==> src/rtl/mem_issue_queue.sv <==
// In-order issue queue for memory micro-ops: tracks source readiness via wakeup
// broadcasts and presents the oldest entry once both operands are ready.
module mem_issue_queue #(
  parameter int unsigned DEPTH     = 8,
  parameter int unsigned PREG_W    = 6,
  parameter int unsigned PAYLOAD_W = 96,
  parameter int unsigned WAKE_N    = 4
) (
  input  logic                       clk,
  input  logic                       rst,
  input  logic                       flush_i,
  input  logic                       dispatch_valid_i,
  output logic                       dispatch_ready_o,
  input  logic [PREG_W-1:0]          dispatch_psrc0_i,
  input  logic [PREG_W-1:0]          dispatch_psrc1_i,
  input  logic                       dispatch_src0_ready_i,
  input  logic                       dispatch_src1_ready_i,
  input  logic [PAYLOAD_W-1:0]       dispatch_payload_i,
  input  logic [WAKE_N-1:0]          wakeup_valid_i,
  input  logic [WAKE_N*PREG_W-1:0]   wakeup_preg_i,
  output logic                       issue_valid_o,
  output logic [PREG_W-1:0]          issue_psrc0_o,
  output logic [PREG_W-1:0]          issue_psrc1_o,
  output logic [PAYLOAD_W-1:0]       issue_payload_o,
  input  logic                       exe_ready_i,
  output logic [$clog2(DEPTH):0]     count_o
);

  localparam int unsigned IdxW = $clog2(DEPTH);
  localparam int unsigned PtrW = IdxW + 1;
  localparam logic [PtrW-1:0] PtrOne = PtrW'(1);

  logic [PtrW-1:0]      head_q, tail_q;
  logic                 valid_q   [DEPTH];
  logic                 rdy0_q    [DEPTH];
  logic                 rdy1_q    [DEPTH];
  logic [PREG_W-1:0]    psrc0_q   [DEPTH];
  logic [PREG_W-1:0]    psrc1_q   [DEPTH];
  logic [PAYLOAD_W-1:0] payload_q [DEPTH];

  logic [IdxW-1:0] head_idx, tail_idx;
  logic            empty, full, enq, deq;
  logic            wake0 [DEPTH];
  logic            wake1 [DEPTH];
  logic            disp_wake0, disp_wake1;

  assign head_idx = head_q[IdxW-1:0];
  assign tail_idx = tail_q[IdxW-1:0];
  assign empty    = (head_q == tail_q);
  assign full     = (head_idx == tail_idx) && (head_q[IdxW] != tail_q[IdxW]);
  assign count_o  = tail_q - head_q;

  assign dispatch_ready_o = ~full;
  assign enq = dispatch_valid_i & dispatch_ready_o;
  assign deq = issue_valid_o & exe_ready_i;

  // Tag match of every entry source (and the incoming op) against all broadcast ports.
  always_comb begin
    disp_wake0 = 1'b0;
    disp_wake1 = 1'b0;
    for (int i = 0; i < DEPTH; i++) begin
      wake0[i] = 1'b0;
      wake1[i] = 1'b0;
    end
    for (int k = 0; k < WAKE_N; k++) begin
      if (wakeup_valid_i[k]) begin
        if (wakeup_preg_i[k*PREG_W +: PREG_W] == dispatch_psrc0_i) disp_wake0 = 1'b1;
        if (wakeup_preg_i[k*PREG_W +: PREG_W] == dispatch_psrc1_i) disp_wake1 = 1'b1;
        for (int i = 0; i < DEPTH; i++) begin
          if (wakeup_preg_i[k*PREG_W +: PREG_W] == psrc0_q[i]) wake0[i] = 1'b1;
          if (wakeup_preg_i[k*PREG_W +: PREG_W] == psrc1_q[i]) wake1[i] = 1'b1;
        end
      end
    end
  end

  always_ff @(posedge clk) begin
    if (rst || flush_i) begin
      head_q <= '0;
      tail_q <= '0;
      for (int i = 0; i < DEPTH; i++) begin
        valid_q[i] <= 1'b0;
        rdy0_q[i]  <= 1'b0;
        rdy1_q[i]  <= 1'b0;
      end
    end else begin
      for (int i = 0; i < DEPTH; i++) begin
        if (valid_q[i] && wake0[i]) rdy0_q[i] <= 1'b1;
        if (valid_q[i] && wake1[i]) rdy1_q[i] <= 1'b1;
      end
      if (deq) begin
        valid_q[head_idx] <= 1'b0;
        head_q            <= head_q + PtrOne;
      end
      // No full-plus-dequeue bypass, so the tail slot never aliases the head being freed.
      if (enq) begin
        valid_q[tail_idx]   <= 1'b1;
        psrc0_q[tail_idx]   <= dispatch_psrc0_i;
        psrc1_q[tail_idx]   <= dispatch_psrc1_i;
        rdy0_q[tail_idx]    <= dispatch_src0_ready_i | disp_wake0;
        rdy1_q[tail_idx]    <= dispatch_src1_ready_i | disp_wake1;
        payload_q[tail_idx] <= dispatch_payload_i;
        tail_q              <= tail_q + PtrOne;
      end
    end
  end

  always_comb begin
    issue_valid_o   = ~empty & valid_q[head_idx] & rdy0_q[head_idx] & rdy1_q[head_idx];
    issue_psrc0_o   = '0;
    issue_psrc1_o   = '0;
    issue_payload_o = '0;
    if (issue_valid_o) begin
      issue_psrc0_o   = psrc0_q[head_idx];
      issue_psrc1_o   = psrc1_q[head_idx];
      issue_payload_o = payload_q[head_idx];
    end
  end

endmodule

==> config.mk <==
export PLATFORM = asap7
export DESIGN_NAME = mem_issue_queue
export DESIGN_NICKNAME = d
export VERILOG_FILES = /design/src/rtl/mem_issue_queue.sv
export SDC_FILE = /design/constraint.sdc
export NUM_CORES = 1
export LEC_CHECK = 0
export ABC_AREA = 1
export BUFFER_PORTS_ARGS = -buffer_cell BUFx2_ASAP7_75t_R
export CORE_MARGIN = 1.5
export CORE_UTILIZATION = 56
export CORNER = WC
export DETAILED_ROUTE_END_ITERATION = 10
export HOLD_SLACK_MARGIN = 10.0
export PLACE_DENSITY = 0.87
export SLEW_MARGIN = 10
export SYNTH_ARGS = -nofsm -noshare
export SYNTH_HDL_FRONTEND = slang
export SYNTH_SLANG_ARGS = --single-unit
==> constraint.sdc <==
# times in ps, capacitances in fF
create_clock -name clk -period 463 [get_ports clk]
set_clock_uncertainty 5 [all_clocks]
set_input_delay 23.15 -clock clk [delete_from_list [all_inputs] [get_ports clk]]
set_output_delay 23.15 -clock clk [all_outputs]
set_load 10 [all_outputs]
==> asap7_excerpts/config.mk <==
# Some lines of asap7/config.mk
# A value set with ?= is a default, which the design's own settings replace.
export DONT_USE_CELLS          = *x1p*_ASAP7* *xp*_ASAP7*
export DONT_USE_CELLS          += SDF* ICG*
export IO_PLACER_H             ?= M4
export IO_PLACER_V             ?= M5
export MIN_ROUTING_LAYER       ?= M2
export MIN_CLK_ROUTING_LAYER   ?= M4
export MAX_ROUTING_LAYER       ?= M7
==> asap7_excerpts/tech.lef <==
# Some lines of asap7/lef/asap7_tech_1x_201209.lef
LAYER M2
  TYPE ROUTING ;
  DIRECTION HORIZONTAL ;
  WIDTH 0.018 ;
  PITCH 0.045 0.036 ;
END M2
LAYER M3
  TYPE ROUTING ;
  DIRECTION VERTICAL ;
  PITCH 0.036 ;
  WIDTH 0.018 ;
END M3
LAYER M4
  TYPE ROUTING ;
  DIRECTION HORIZONTAL ;
  PITCH 0.048 ;
  WIDTH 0.024 ;
END M4
LAYER M5
  TYPE ROUTING ;
  DIRECTION VERTICAL ;
  PITCH 0.048 ;
  WIDTH 0.024 ;
END M5
LAYER M6
  TYPE ROUTING ;
  DIRECTION HORIZONTAL ;
  PITCH 0.064 ;
  WIDTH 0.032 ;
END M6
LAYER M7
  TYPE ROUTING ;
  DIRECTION VERTICAL ;
  PITCH 0.064 ;
  WIDTH 0.032 ;
  TYPE ROUTING ;
  DIRECTION VERTICAL ;
END M7
# Some lines of asap7/lef/asap7sc7p5t_28_R_1x_220121a.lef
SITE asap7sc7p5t
  CLASS CORE ;
  SIZE 0.054 BY 0.270 ;
END asap7sc7p5t
==> asap7_excerpts/setRC.tcl <==
# Some lines of asap7/setRC.tcl
# Resistance in kohm and capacitance in fF, per um of wire. Final timing uses extracted values instead.
set_layer_rc -layer M2 -resistance 4.62311E-02 -capacitance 1.84542E-01
set_layer_rc -layer M3 -resistance 3.63251E-02 -capacitance 1.53955E-01
set_layer_rc -layer M4 -resistance 2.03083E-02 -capacitance 1.89434E-01
set_layer_rc -layer M5 -resistance 1.93005E-02 -capacitance 1.71593E-01
set_layer_rc -layer M6 -resistance 1.18619E-02 -capacitance 1.76146E-01
set_layer_rc -layer M7 -resistance 1.25311E-02 -capacitance 1.47030E-01
set_wire_rc -signal -resistance 3.23151E-02 -capacitance 1.73323E-01
set_wire_rc -clock -resistance 5.13971E-02 -capacitance 1.44549E-01
==> asap7_excerpts/cells.lib <==
/* Parts of the Liberty data used for synthesis and timing (excerpt, values as in the source). It
   holds, for a selection of cell families, the type with the most instances after synthesis of the
   first run. It also covers part of the worst setup path after synthesis of the first run. Delay
   tables are given for some arcs of that path, cut to the rows and columns near its slews and
   loads. Of an arc's conditions, only those that set its delay on the path are kept. All files have
   the units and conditions of the first. Other cells, attributes and tables are omitted. */
/* asap7/lib/NLDM/asap7sc7p5t_AO_RVT_SS_nldm_211120.lib.gz */
library (asap7sc7p5t_AO_RVT_SS_nldm_211120) {
  delay_model : table_lookup;
  capacitive_load_unit (1,ff);
  leakage_power_unit : "1pW";
  time_unit : "1ps";
  voltage_unit : "1V";
  nom_temperature : 100;
  nom_voltage : 0.63;
  operating_conditions (PVT_0P63V_100C) {
    process : 1;
    temperature : 100;
    voltage : 0.63;
  }
  lu_table_template (delay_template_7x7_x1) {
    variable_1 : input_net_transition;
    variable_2 : total_output_net_capacitance;
  }
  cell (AO21x1_ASAP7_75t_R) {
    area : 0.08748;
    leakage_power () {
      value : 1595.57;
    }
    pin (Y) {
      direction : output;
      function : "(A1 * A2) + (B)";
      max_capacitance : 46.08;
    }
    pin (A1) {
      direction : input;
      capacitance : 0.514506;
    }
    pin (A2) {
      direction : input;
      capacitance : 0.528252;
    }
    pin (B) {
      direction : input;
      capacitance : 0.529141;
    }
  }
  cell (AOI21x1_ASAP7_75t_R) {
    area : 0.11664;
    pin (Y) {
      direction : output;
      function : "(!A1 * !B) + (!A2 * !B)";
      max_capacitance : 23.04;
      timing () {
        related_pin : "A1";
        timing_sense : negative_unate;
        timing_type : combinational;
        cell_rise (delay_template_7x7_x1) {
          index_1 ("10, 20, 40");
          index_2 ("2.88, 5.76");
          values ( \
            "29.8034, 48.1686", \
            "32.2839, 50.7573", \
            "37.0366, 55.6323" \
          );
        }
      }
    }
    pin (A1) {
      direction : input;
      capacitance : 1.02945;
    }
    pin (A2) {
      direction : input;
      capacitance : 0.885352;
    }
    pin (B) {
      direction : input;
      capacitance : 1.06635;
    }
  }
}
/* asap7/lib/NLDM/asap7sc7p5t_INVBUF_RVT_SS_nldm_220122.lib.gz */
library (asap7sc7p5t_INVBUF_RVT_SS_nldm_211120) {
  lu_table_template (delay_template_7x7_x1) {
    variable_1 : input_net_transition;
    variable_2 : total_output_net_capacitance;
  }
  cell (BUFx2_ASAP7_75t_R) {
    area : 0.0729;
    leakage_power () {
      value : 1885.9;
    }
    pin (Y) {
      direction : output;
      function : "A";
      max_capacitance : 92.16;
      timing () {
        related_pin : "A";
        timing_sense : positive_unate;
        timing_type : combinational;
        cell_fall (delay_template_7x7_x1) {
          index_1 ("20, 40");
          index_2 ("2.88, 5.76");
          values ( \
            "37.607, 45.5072", \
            "44.6455, 52.5143" \
          );
        }
      }
    }
    pin (A) {
      direction : input;
      capacitance : 0.5065;
    }
  }
  cell (INVx1_ASAP7_75t_R) {
    area : 0.04374;
    pin (Y) {
      direction : output;
      function : "!A";
      max_capacitance : 46.08;
      timing () {
        related_pin : "A";
        timing_sense : negative_unate;
        timing_type : combinational;
        cell_fall (delay_template_7x7_x1) {
          index_1 ("40, 80");
          index_2 ("1.44, 2.88, 5.76");
          values ( \
            "23.5335, 31.9242, 45.8725", \
            "32.2549, 44.0278, 61.344" \
          );
        }
      }
    }
    pin (A) {
      direction : input;
      capacitance : 0.578766;
    }
  }
}
/* asap7/lib/NLDM/asap7sc7p5t_OA_RVT_SS_nldm_211120.lib.gz */
library (asap7sc7p5t_OA_RVT_SS_nldm_211120) {
  lu_table_template (delay_template_7x7_x1) {
    variable_1 : input_net_transition;
    variable_2 : total_output_net_capacitance;
  }
  cell (OA21x2_ASAP7_75t_R) {
    area : 0.10206;
    pin (Y) {
      direction : output;
      function : "(A1 * B) + (A2 * B)";
      max_capacitance : 92.16;
      timing () {
        related_pin : "B";
        timing_sense : positive_unate;
        timing_type : combinational;
        when : "(A1 * !A2)";
        cell_rise (delay_template_7x7_x1) {
          index_1 ("80, 160");
          index_2 ("5.76, 11.52");
          values ( \
            "64.7197, 83.7389", \
            "77.1917, 96.3661" \
          );
        }
      }
    }
    pin (A1) {
      direction : input;
      capacitance : 0.513005;
    }
    pin (A2) {
      direction : input;
      capacitance : 0.542924;
    }
    pin (B) {
      direction : input;
      capacitance : 0.531608;
    }
  }
  cell (OAI21x1_ASAP7_75t_R) {
    area : 0.11664;
    leakage_power () {
      value : 1909.21;
    }
    pin (Y) {
      direction : output;
      function : "(!A1 * !A2) + (!B)";
      max_capacitance : 46.08;
    }
    pin (A1) {
      direction : input;
      capacitance : 1.02824;
    }
    pin (A2) {
      direction : input;
      capacitance : 0.874367;
    }
    pin (B) {
      direction : input;
      capacitance : 1.16756;
    }
  }
}
/* asap7/lib/NLDM/asap7sc7p5t_SEQ_RVT_SS_nldm_220123.lib */
library (asap7sc7p5t_SEQ_RVT_SS_nldm_220123) {
  lu_table_template (delay_template_7x7) {
    variable_1 : input_net_transition;
    variable_2 : total_output_net_capacitance;
  }
  cell (DFFHQNx1_ASAP7_75t_R) {
    area : 0.2916;
    leakage_power () {
      value : 3148.24;
    }
    pin (QN) {
      direction : output;
      function : "IQN";
      max_capacitance : 46.08;
      timing () {
        related_pin : "CLK";
        timing_sense : non_unate;
        timing_type : rising_edge;
        cell_rise (delay_template_7x7) {
          index_1 ("5, 10");
          index_2 ("0.72, 1.44");
          values ( \
            "68.8935, 76.5347", \
            "70.7005, 78.3365" \
          );
        }
      }
    }
    pin (CLK) {
      direction : input;
      capacitance : 0.446638;
    }
    pin (D) {
      direction : input;
      capacitance : 0.524726;
    }
    ff (IQN,IQNN) {
      clocked_on : "CLK";
      next_state : "!D";
    }
  }
}
/* asap7/lib/NLDM/asap7sc7p5t_SIMPLE_RVT_SS_nldm_211120.lib.gz */
library (asap7sc7p5t_SIMPLE_RVT_SS_nldm_211120) {
  lu_table_template (delay_template_7x7_x1) {
    variable_1 : input_net_transition;
    variable_2 : total_output_net_capacitance;
  }
  cell (NAND2x1_ASAP7_75t_R) {
    area : 0.08748;
    leakage_power () {
      value : 1019.9;
    }
    pin (Y) {
      direction : output;
      function : "(!A) + (!B)";
      max_capacitance : 46.08;
    }
    pin (A) {
      direction : input;
      capacitance : 0.924899;
    }
    pin (B) {
      direction : input;
      capacitance : 0.924444;
    }
  }
  cell (NOR2x1_ASAP7_75t_R) {
    area : 0.08748;
    pin (Y) {
      direction : output;
      function : "(!A * !B)";
      max_capacitance : 46.08;
      timing () {
        related_pin : "B";
        timing_sense : negative_unate;
        timing_type : combinational;
        cell_rise (delay_template_7x7_x1) {
          index_1 ("10, 20, 40");
          index_2 ("0.72, 1.44");
          values ( \
            "13.4956, 18.2622", \
            "16.5138, 21.2471", \
            "20.4932, 26.8619" \
          );
        }
      }
    }
    pin (A) {
      direction : input;
      capacitance : 0.940205;
    }
    pin (B) {
      direction : input;
      capacitance : 0.955654;
    }
  }
}
# The excerpt's cells in the synthesized netlist of the first run
[synth_cell_usage]
columns = ["cell", "n", "area_um2"]
rows = [
  ["AO21x1", 994, 86.955],
  ["NAND2x1", 926, 81.006],
  ["DFFHQNx1", 899, 262.148],
  ["OAI21x1", 832, 97.044],
  ["BUFx2", 505, 36.814],
  ["NOR2x1", 380, 33.242],
  ["AOI21x1", 256, 29.860],
  ["OA21x2", 156, 15.921],
  ["INVx1", 145, 6.342],
  ["types not in the excerpt (22)", 650, 91.825],
  ["all cells", 5743, 741.160],
]

# Slew, load and delay along the worst setup path after synthesis of the first run
# OpenSTA, ideal clock, no wires.
[synth_launch]
path_kind = "register to output"
launch_clk_at_ps = 0.0
[synth_path_arcs]
columns = ["cell", "pins", "edges", "in_slew_ps", "fanout", "load_cap_fF", "cell_delay_ps", "out_arrival_ps"]
rows = [
  ["DFFHQNx1", "CLK -> QN", "rise -> rise", 0.0, 1, 0.51, 64.8, 64.8],
  ["BUFx2", "A -> Y", "rise -> rise", 24.8, 7, 5.34, 45.1, 109.9],
  ["INVx1", "A -> Y", "rise -> fall", 43.4, 2, 1.46, 24.4, 134.3],
  ["BUFx2", "A -> Y", "fall -> fall", 25.3, 10, 5.51, 46.7, 181.0],
  ["NOR2x1", "B -> Y", "fall -> rise", 34.4, 1, 0.89, 20.7, 201.7],
  ["AOI21x1", "A2 -> Y", "rise -> fall", 26.2, 1, 0.88, 16.7, 218.4],
  ["AOI21x1", "A2 -> Y", "fall -> rise", 22.0, 1, 0.92, 20.6, 239.0],
  ["NAND2x1", "B -> Y", "rise -> fall", 29.9, 1, 1.03, 17.5, 256.5],
  ["AOI21x1", "A1 -> Y", "fall -> rise", 19.1, 6, 3.46, 35.8, 292.2],
  ["BUFx2", "A -> Y", "rise -> rise", 60.5, 10, 6.47, 59.3, 351.6],
  ["BUFx2", "A -> Y", "rise -> rise", 51.9, 10, 14.78, 83.9, 435.5],
  ["OA21x2", "B -> Y", "rise -> rise", 109.8, 1, 10.00, 83.4, 518.9],
]
[synth_path_end]
t_arrival_ps = 518.9
required_ps = 434.9
path_slack_ps = -84.0

==> impl_metrics.yaml, run 1 <==
final_layout:
  layout-area-overhead-vs-synth_pct: 14.3
  design.final.nets: 6487
  design_area_um2: 847
  insertedDiodeCount: 0
  proportion_of_layout_cells_with_a_drive_suffix_above_1_pct: 28.0
  finalCoreUtilization_pct: 64.4
clock_tree:
  numCtsBuffers: 50
  clock_sink_count: 899
  root_buffer: "BUFx8"
  ctsLongestPathBuffers: 3
  worst_setup_hold_path_clk_slew_ps: 32
  worst_skew_pair.late_latency_ps: 156
  cts_tree: "built"
  htreeDepth: 2
timing:
  holdWs_ps: 21.3
  fmax_mhz: 1500
  rsz0062_at_grt: "true"
  worst_pin_slew_ps: 222
  final-setup-viol-count: 1008
  hold_violations: 0
  min_period_ps: 666
  postLayoutSetupSlackWorst_ps: -203
  min_period_over_period_pct: 144
  maxSlewViolCount: 0
  slew_headroom_pct: 30.5
pwr:
  power.density_cell_area_nw_per_um2: 4970
  ir_drop_mv: 3.10
  power.share.sequential_pct: 51.9
  cellLeakagePower_nw: 12400
  total_switching_power_mw: 1.12
  cell_internal_pwr_mw: 3.08
  net_switching_share_of_the_total_power_pct: 26.7
  clock_power_share_pct: 32.5
  power.share.combinational_pct: 15.5
logic_synthesis:
  synth.distinct_cells: 31
  syn_area_um2: 741
  post_synth_main_area_contributors: "DFFHQNx1, OAI21x1, AO21x1"
  synth_top_cell_by_area: "DFFHQNx1"
  yosysMostFrequentCell: "AO21x1"
  synth_area_per_cell_um2: 0.129
  synth_fp_nets: 5888
  count_of_mapped_cells_out_of_synthesis: 5743
  sequential_area_share_after_synthesis_pct: 35.4
  dominantRegCellSynth: "DFFHQNx1"
  most_used_standard_cells_in_the_synthesized_netlist: "AO21x1, NAND2x1, DFFHQNx1"
  synth.yosys.warnings: 1
  area_fraction_of_the_dominant_cell_type_after_synthesis_pct: 35.4
  register_bit_count_reported_by_yosys: 899
  synth_async_sr_flop_share_pct: 0
grt:
  grt_usage_pct: 14.4
  grt_start_max_net_pins: 54
  grt_overflow_total: 0
  grt_pass1_vias: 50400
  grt_pass1_wl_um: 28800
run:
  timing.max_cap.violations: 0
drt:
  detailedRoute.firstIterationViolations: 1145
  vias: 55600
  wl_m4_um: 3090
  route.final.wire_length_um: 19600
  drc: 0
  detail_route.wirelength.m2_um: 5890
  routed_wire_length_per_instance_um: 2.92
  detail_route.first_pass.iterations: 6
  route.antenna.remaining_nets: 0
  route.detailed.vias_per_inst: 8.28
  route.m3.wl_um: 9970
floorplanning:
  initial_core_util_pct: 56.4
  die-width_um: 39.4
  floorplan.core_area_um2: 1310
  die_h_um: 39.4
  die-area_um2: 1550
  ioPinCount: 257
  placement_rows: 134
critical_path:
  critical-path-max-stage-delay_ps: 84
  crit_path_cell_trace: "BUFx2 > XNOR2x2 > NAND3x1 > NOR2x1 > AOI21x1 > BUFx6f > BUFx12f > OA21x2 > BUFx6f"
  setup.worst_path.class: "flop to output port"
  crit_path_start: "head_q[2]"
  worst_path_max_delay_cell: "DFFHQNx1"
  reg2reg_from: "head_q[0]"
  worstReg2RegEnd: "payload_q[6][85]"
  critPathMostFrequentCell: "BUFx6f"
  critical_path.startpoint_type: "flop"
  worst-endpoint-arrival_ps: 637
  reg2reg_depth: 12
  reg2reg_setup_slack_ps: -96
  worstPathMaxFanout: 16
  worstPathRequired_ps: 435
  crit_path_end_kind: "output port"
worst_hold_path:
  hp-class: "primary input to flop"
  worstHoldPathCells: 6
  worstHoldStart: "dispatch_payload_i[27]"
  worst_hold_path.endpoint: "payload_q[7][27]"
status:
  status: "finished with violations"
  violations: "setup timing"
placed_design:
  finalWeightedCongestion: 0.616
  place_area_um2: 764
  pre_cts_slack_ps: -63.4
  dpl.hpwl_um: 12500
  io_buffers: 256
kinds of logic after synthesis:
logic type	count (synthesis)	share of synthesized area (%)
buf+inv	786	7.84
simple gates	1497	18.9
xor+xnor	219	4.74
fa+ha+maj	2	0.0551
flops	899	35.4
compound gates	2340	33.1
worst max path at each step:
stage                               end  slack (ps)  depth (start not counted)
finish               issue_payload_o[5]        -203                          9
global route         issue_payload_o[5]        -222                          9
CTS                 issue_payload_o[13]        -190                          9
detailed placement  issue_payload_o[21]         -63                          7
global placement    issue_payload_o[21]         -61                          7
floorplan              payload_q[2][21]         -73                          9
final cells by class:
type                       instances  area (um^2)
sequential                       899          262
clock inverter                    23         3.62
inverter                         145         6.59
tap                              336         9.80
clock buffer                      69         18.8
multi-input combinational       4058          423
fill                            5504          468
timing repair buffer            1188          123
stage by stage:
| step | cells | power, mW | TNS, ps |
|---|---|---|---|
| floorplan | 5743 | 2.75 | -55813 |
| global placement | 6109 | 2.82 | -21846 |
| detailed placement | 6109 | 2.83 | -27131 |
| CTS | 6695 | 4.19 | -74381 |
| global route | 6718 | 4.29 | -89481 |
| finish | 6718 | 4.21 | -78470 |
placed cells by master (no fill, tap or decap), types with 28 or more instances in the layout:
| cell type | instances |
|---|---|
| OAI21x1 | 832 |
| AOI22x1 | 58 |
| NAND2x1 | 894 |
| AOI211x1 | 28 |
| OA21x2 | 156 |
| AOI21x1 | 256 |
| BUFx16f | 46 |
| NOR2x1 | 378 |
| BUFx12f | 76 |
| XOR2x2 | 122 |
| NAND3x1 | 75 |
| BUFx2 | 740 |
| NAND2x2 | 68 |
| BUFx4f | 38 |
| INVx1 | 139 |
| DFFHQNx1 | 896 |
| AND2x2 | 42 |
| BUFx6f | 247 |
| AO21x1 | 994 |
| XNOR2x2 | 97 |
| BUFx3 | 70 |
sequential cells by signal, indices dropped and copies added, names as in the netlist, named ones only:
register,flops
tail_q,4
psrc1_q,48
head_q,4
payload_q,768
psrc0_q,48
rdy1_q,8
rdy0_q,8
valid_q,8
worst max-delay path, delay by kind of cell (launching register included):
family                    cells  cell delay [ps]
and+or+nand+nor               2               69
xor gates and xnor gates      1               58
DFF                           1               84
buffers and inverters         4              168
AOI/OAI and AO/OA             2               85
power by group through the flow:
stage | registers, mW | clock network, mW | logic (mW)
5_1_grt | 2.19 | 1.42 | 0.678
2_1_floorplan | 2.19 | 0 | 0.555
6_report | 2.19 | 1.37 | 0.655
4_1_cts | 2.18 | 1.37 | 0.642
3_3_place_gp | 2.24 | 0 | 0.577
3_5_place_dp | 2.24 | 0 | 0.588
per-layer routing:
| layer | GRT usage, % | vias up | part of all wire, % |
|---|---|---|---|
| M6 | 0 | 0 | 0.026 |
| M4 | 4.55 | 584 | 16 |
| M2 | 31.7 | 30000 | 30 |
| M5 | 2.92 | 8 | 3.3 |
| M3 | 30.7 | 4782 | 51 |
| M1 | - | 20200 | - |
| M7 | 0 | - | 0 |
repair_timing:
item | 4_1_cts | 5_1_grt
gates cloned | 29 | 15
pin swaps | 7 | 7
hold endpoints to repair | 895 | 0
setup buffers | 28 | 8
setup endpoints to repair | 964 | 1010
resized for setup | 503 | 104
hold buffers | 437 | 0
(Power assumes the default switching activity.)
==> run 2: changes to the inputs <==
- CAP_MARGIN: unset -> 0
- CELL_PAD_IN_SITES_DETAIL_PLACEMENT: unset -> 1
- CELL_PAD_IN_SITES_GLOBAL_PLACEMENT: unset -> 1
- CORE_UTILIZATION: 56 -> 45
- PLACE_DENSITY: 0.87 -> 0.86
==> impl_metrics.yaml, run 2 (synthesis results as in run 1) <==
status:
  status: "finished with violations"
  violations: "setup timing"
drt:
  vias: 55800
  routed_wire_length_per_instance_um: 3.18
  route.antenna.remaining_nets: 0
  detail_route.first_pass.iterations: 4
  route.final.wire_length_um: 21500
  detailedRoute.firstIterationViolations: 839
  drc: 0
  route.detailed.vias_per_inst: 8.25
final_layout:
  mostFrequentLayoutCell: "AO21x1"
  highest_count_cells_in_the_layout_ignoring_fill_and_taps: "AO21x1, DFFHQNx1, NAND2x1"
  largest_register_ff_count: 768
  design_area_um2: 845
  proportion_of_layout_cells_with_a_drive_suffix_above_1_pct: 28.2
  top_register: "payload_q"
  design.final.nets: 6488
  final-instance-count-excl-fill: 6760
  insertedDiodeCount: 0
  layout-area-overhead-vs-synth_pct: 14.1
  largestRegisters: "payload_q: 768 flops, psrc0_q: 48 flops, psrc1_q: 48 flops"
placed_design:
  post-place-cells: 6143
  io_buffers: 256
  place_area_um2: 765
  dpl.hpwl_um: 13900
  finalWeightedCongestion: 0.611
clock_tree:
  htreeDepth: 2
  numCtsBuffers: 53
  cts_tree: "built"
  root_buffer: "BUFx8"
  worst_setup_hold_path_clk_slew_ps: 26
  clock_sink_count: 899
  worst_skew_pair.late_latency_ps: 163
  ctsLongestPathBuffers: 3
timing:
  fmax_mhz: 1490
  slew_headroom_pct: 20.3
  postLayoutSetupSlackWorst_ps: -206
  hold_violations: 0
  maxSlewViolCount: 0
  rsz0062_at_grt: "true"
  worst_pin_slew_ps: 255
  holdWs_ps: 20.2
  final-setup-viol-count: 989
  min_period_ps: 669
  min_period_over_period_pct: 145
floorplanning:
  die-area_um2: 1900
  die-width_um: 43.6
  die_h_um: 43.6
  initial_core_util_pct: 45.4
  ioPinCount: 257
  placement_rows: 149
  floorplan.core_area_um2: 1630
pwr:
  cellLeakagePower_nw: 12100
  ir_drop_mv: 4.03
  power.density_cell_area_nw_per_um2: 5130
run:
  timing.max_cap.violations: 0
grt:
  grt_usage_pct: 13.0
  grt_pass1_wl_um: 31300
  grt_pass1_vias: 52100
  grt_start_max_net_pins: 64
  grt_overflow_total: 0
critical_path:
  reg2reg_from: "head_q[0]"
  setup.worst_path.class: "flop to output port"
  worstReg2RegEnd: "payload_q[2][41]"
  reg2reg_setup_slack_ps: -135
  worstPathMaxFanout: 20
  worst-endpoint-arrival_ps: 641
  setup.worst_path.end: "issue_payload_o[6]"
  crit_path_end_kind: "output port"
  critical_path.startpoint_type: "flop"
  worstPathRequired_ps: 435
  reg2reg_depth: 13
worst_hold_path:
  hp-class: "primary input to flop"
  worstHoldPathCells: 7
-- run 2: cell count changes in the layout (fill, tap and decap cells not counted), moves of 4 or more --
cell / change
BUFx16f: +4
BUFx3: -4
BUFx2: +36
NAND2x2: +12
BUFx12f: -31
BUFx6f: +15
NAND2x1: -12
INVx3: +4
BUFx4f: -22
-- run 2: per-layer routing --
metal | vias to the layer above | global-route usage (%) | wire length [um]
M1 | 20200 | - | -
M5 | 6 | 1.87 | 472
M7 | - | 0 | 0
M2 | 31500 | 29.4 | 7460
M4 | 368 | 3.53 | 2640
M6 | 0 | 0 | 5
M3 | 3647 | 28.0 | 11000
-- run 2: what timing repair did --
item	4_1_cts	5_1_grt
setup endpoints to repair	1008	1011
hold buffers	484	0
gates cloned	4	9
endpoints found under the hold margin	899	0
pin swaps	10	12
resized for setup	430	89
setup buffers	12	12
-- run 2: per-stage QoR --
step           utilization, %  worst slack (ps)  power (mW)  setup TNS [ps]
2_1_floorplan               -             -72.8        2.75          -55813
3_3_place_gp             46.9             -79.6        2.83          -42322
3_5_place_dp             46.9             -92.6        2.84          -50827
4_1_cts                  51.4              -202        4.32          -88765
5_1_grt                  51.8              -231        4.43         -124539
6_report                 51.8              -206        4.34         -111068
-- run 2: how the worst min path moves through the flow --
stage | to | slack, ps | from
4_1_cts | payload_q[5][94] | 10 | dispatch_payload_i[94]
2_1_floorplan | psrc1_q[1][4] | 41 | dispatch_psrc1_i[4]
6_report | flop | 20 | flush_i
5_1_grt | psrc0_q[3][3] | 12 | dispatch_psrc0_i[3]
3_5_place_dp | payload_q[3][56] | 70 | payload_q[3][56]
3_3_place_gp | payload_q[3][26] | 69 | payload_q[3][26]
-- run 2: power breakdown --
part	internal, mW	switching (mW)
Combinational	0.337	0.321
Sequential	2.04	0.140
Clock	0.766	0.716
-- run 2: critical path, stage by stage (launching register included) --
cell      delay, ps
DFFHQNx3        114
BUFx6f           40
BUFx5            52
BUFx8            73
AO21x1           38
AO21x1           38
AOI21x1          22
OA21x2           47
BUFx6f           34
-- run 2: cell type report --
cell class / instances / area, um^2
clock buffer: 69 / 20.2
clock inverter: 30 / 4.48
fill: 10500 / 786
inverter: 145 / 6.59
multi-input combinational: 4058 / 424
sequential: 899 / 262
tap: 373 / 10.9
timing repair buffer: 1186 / 118
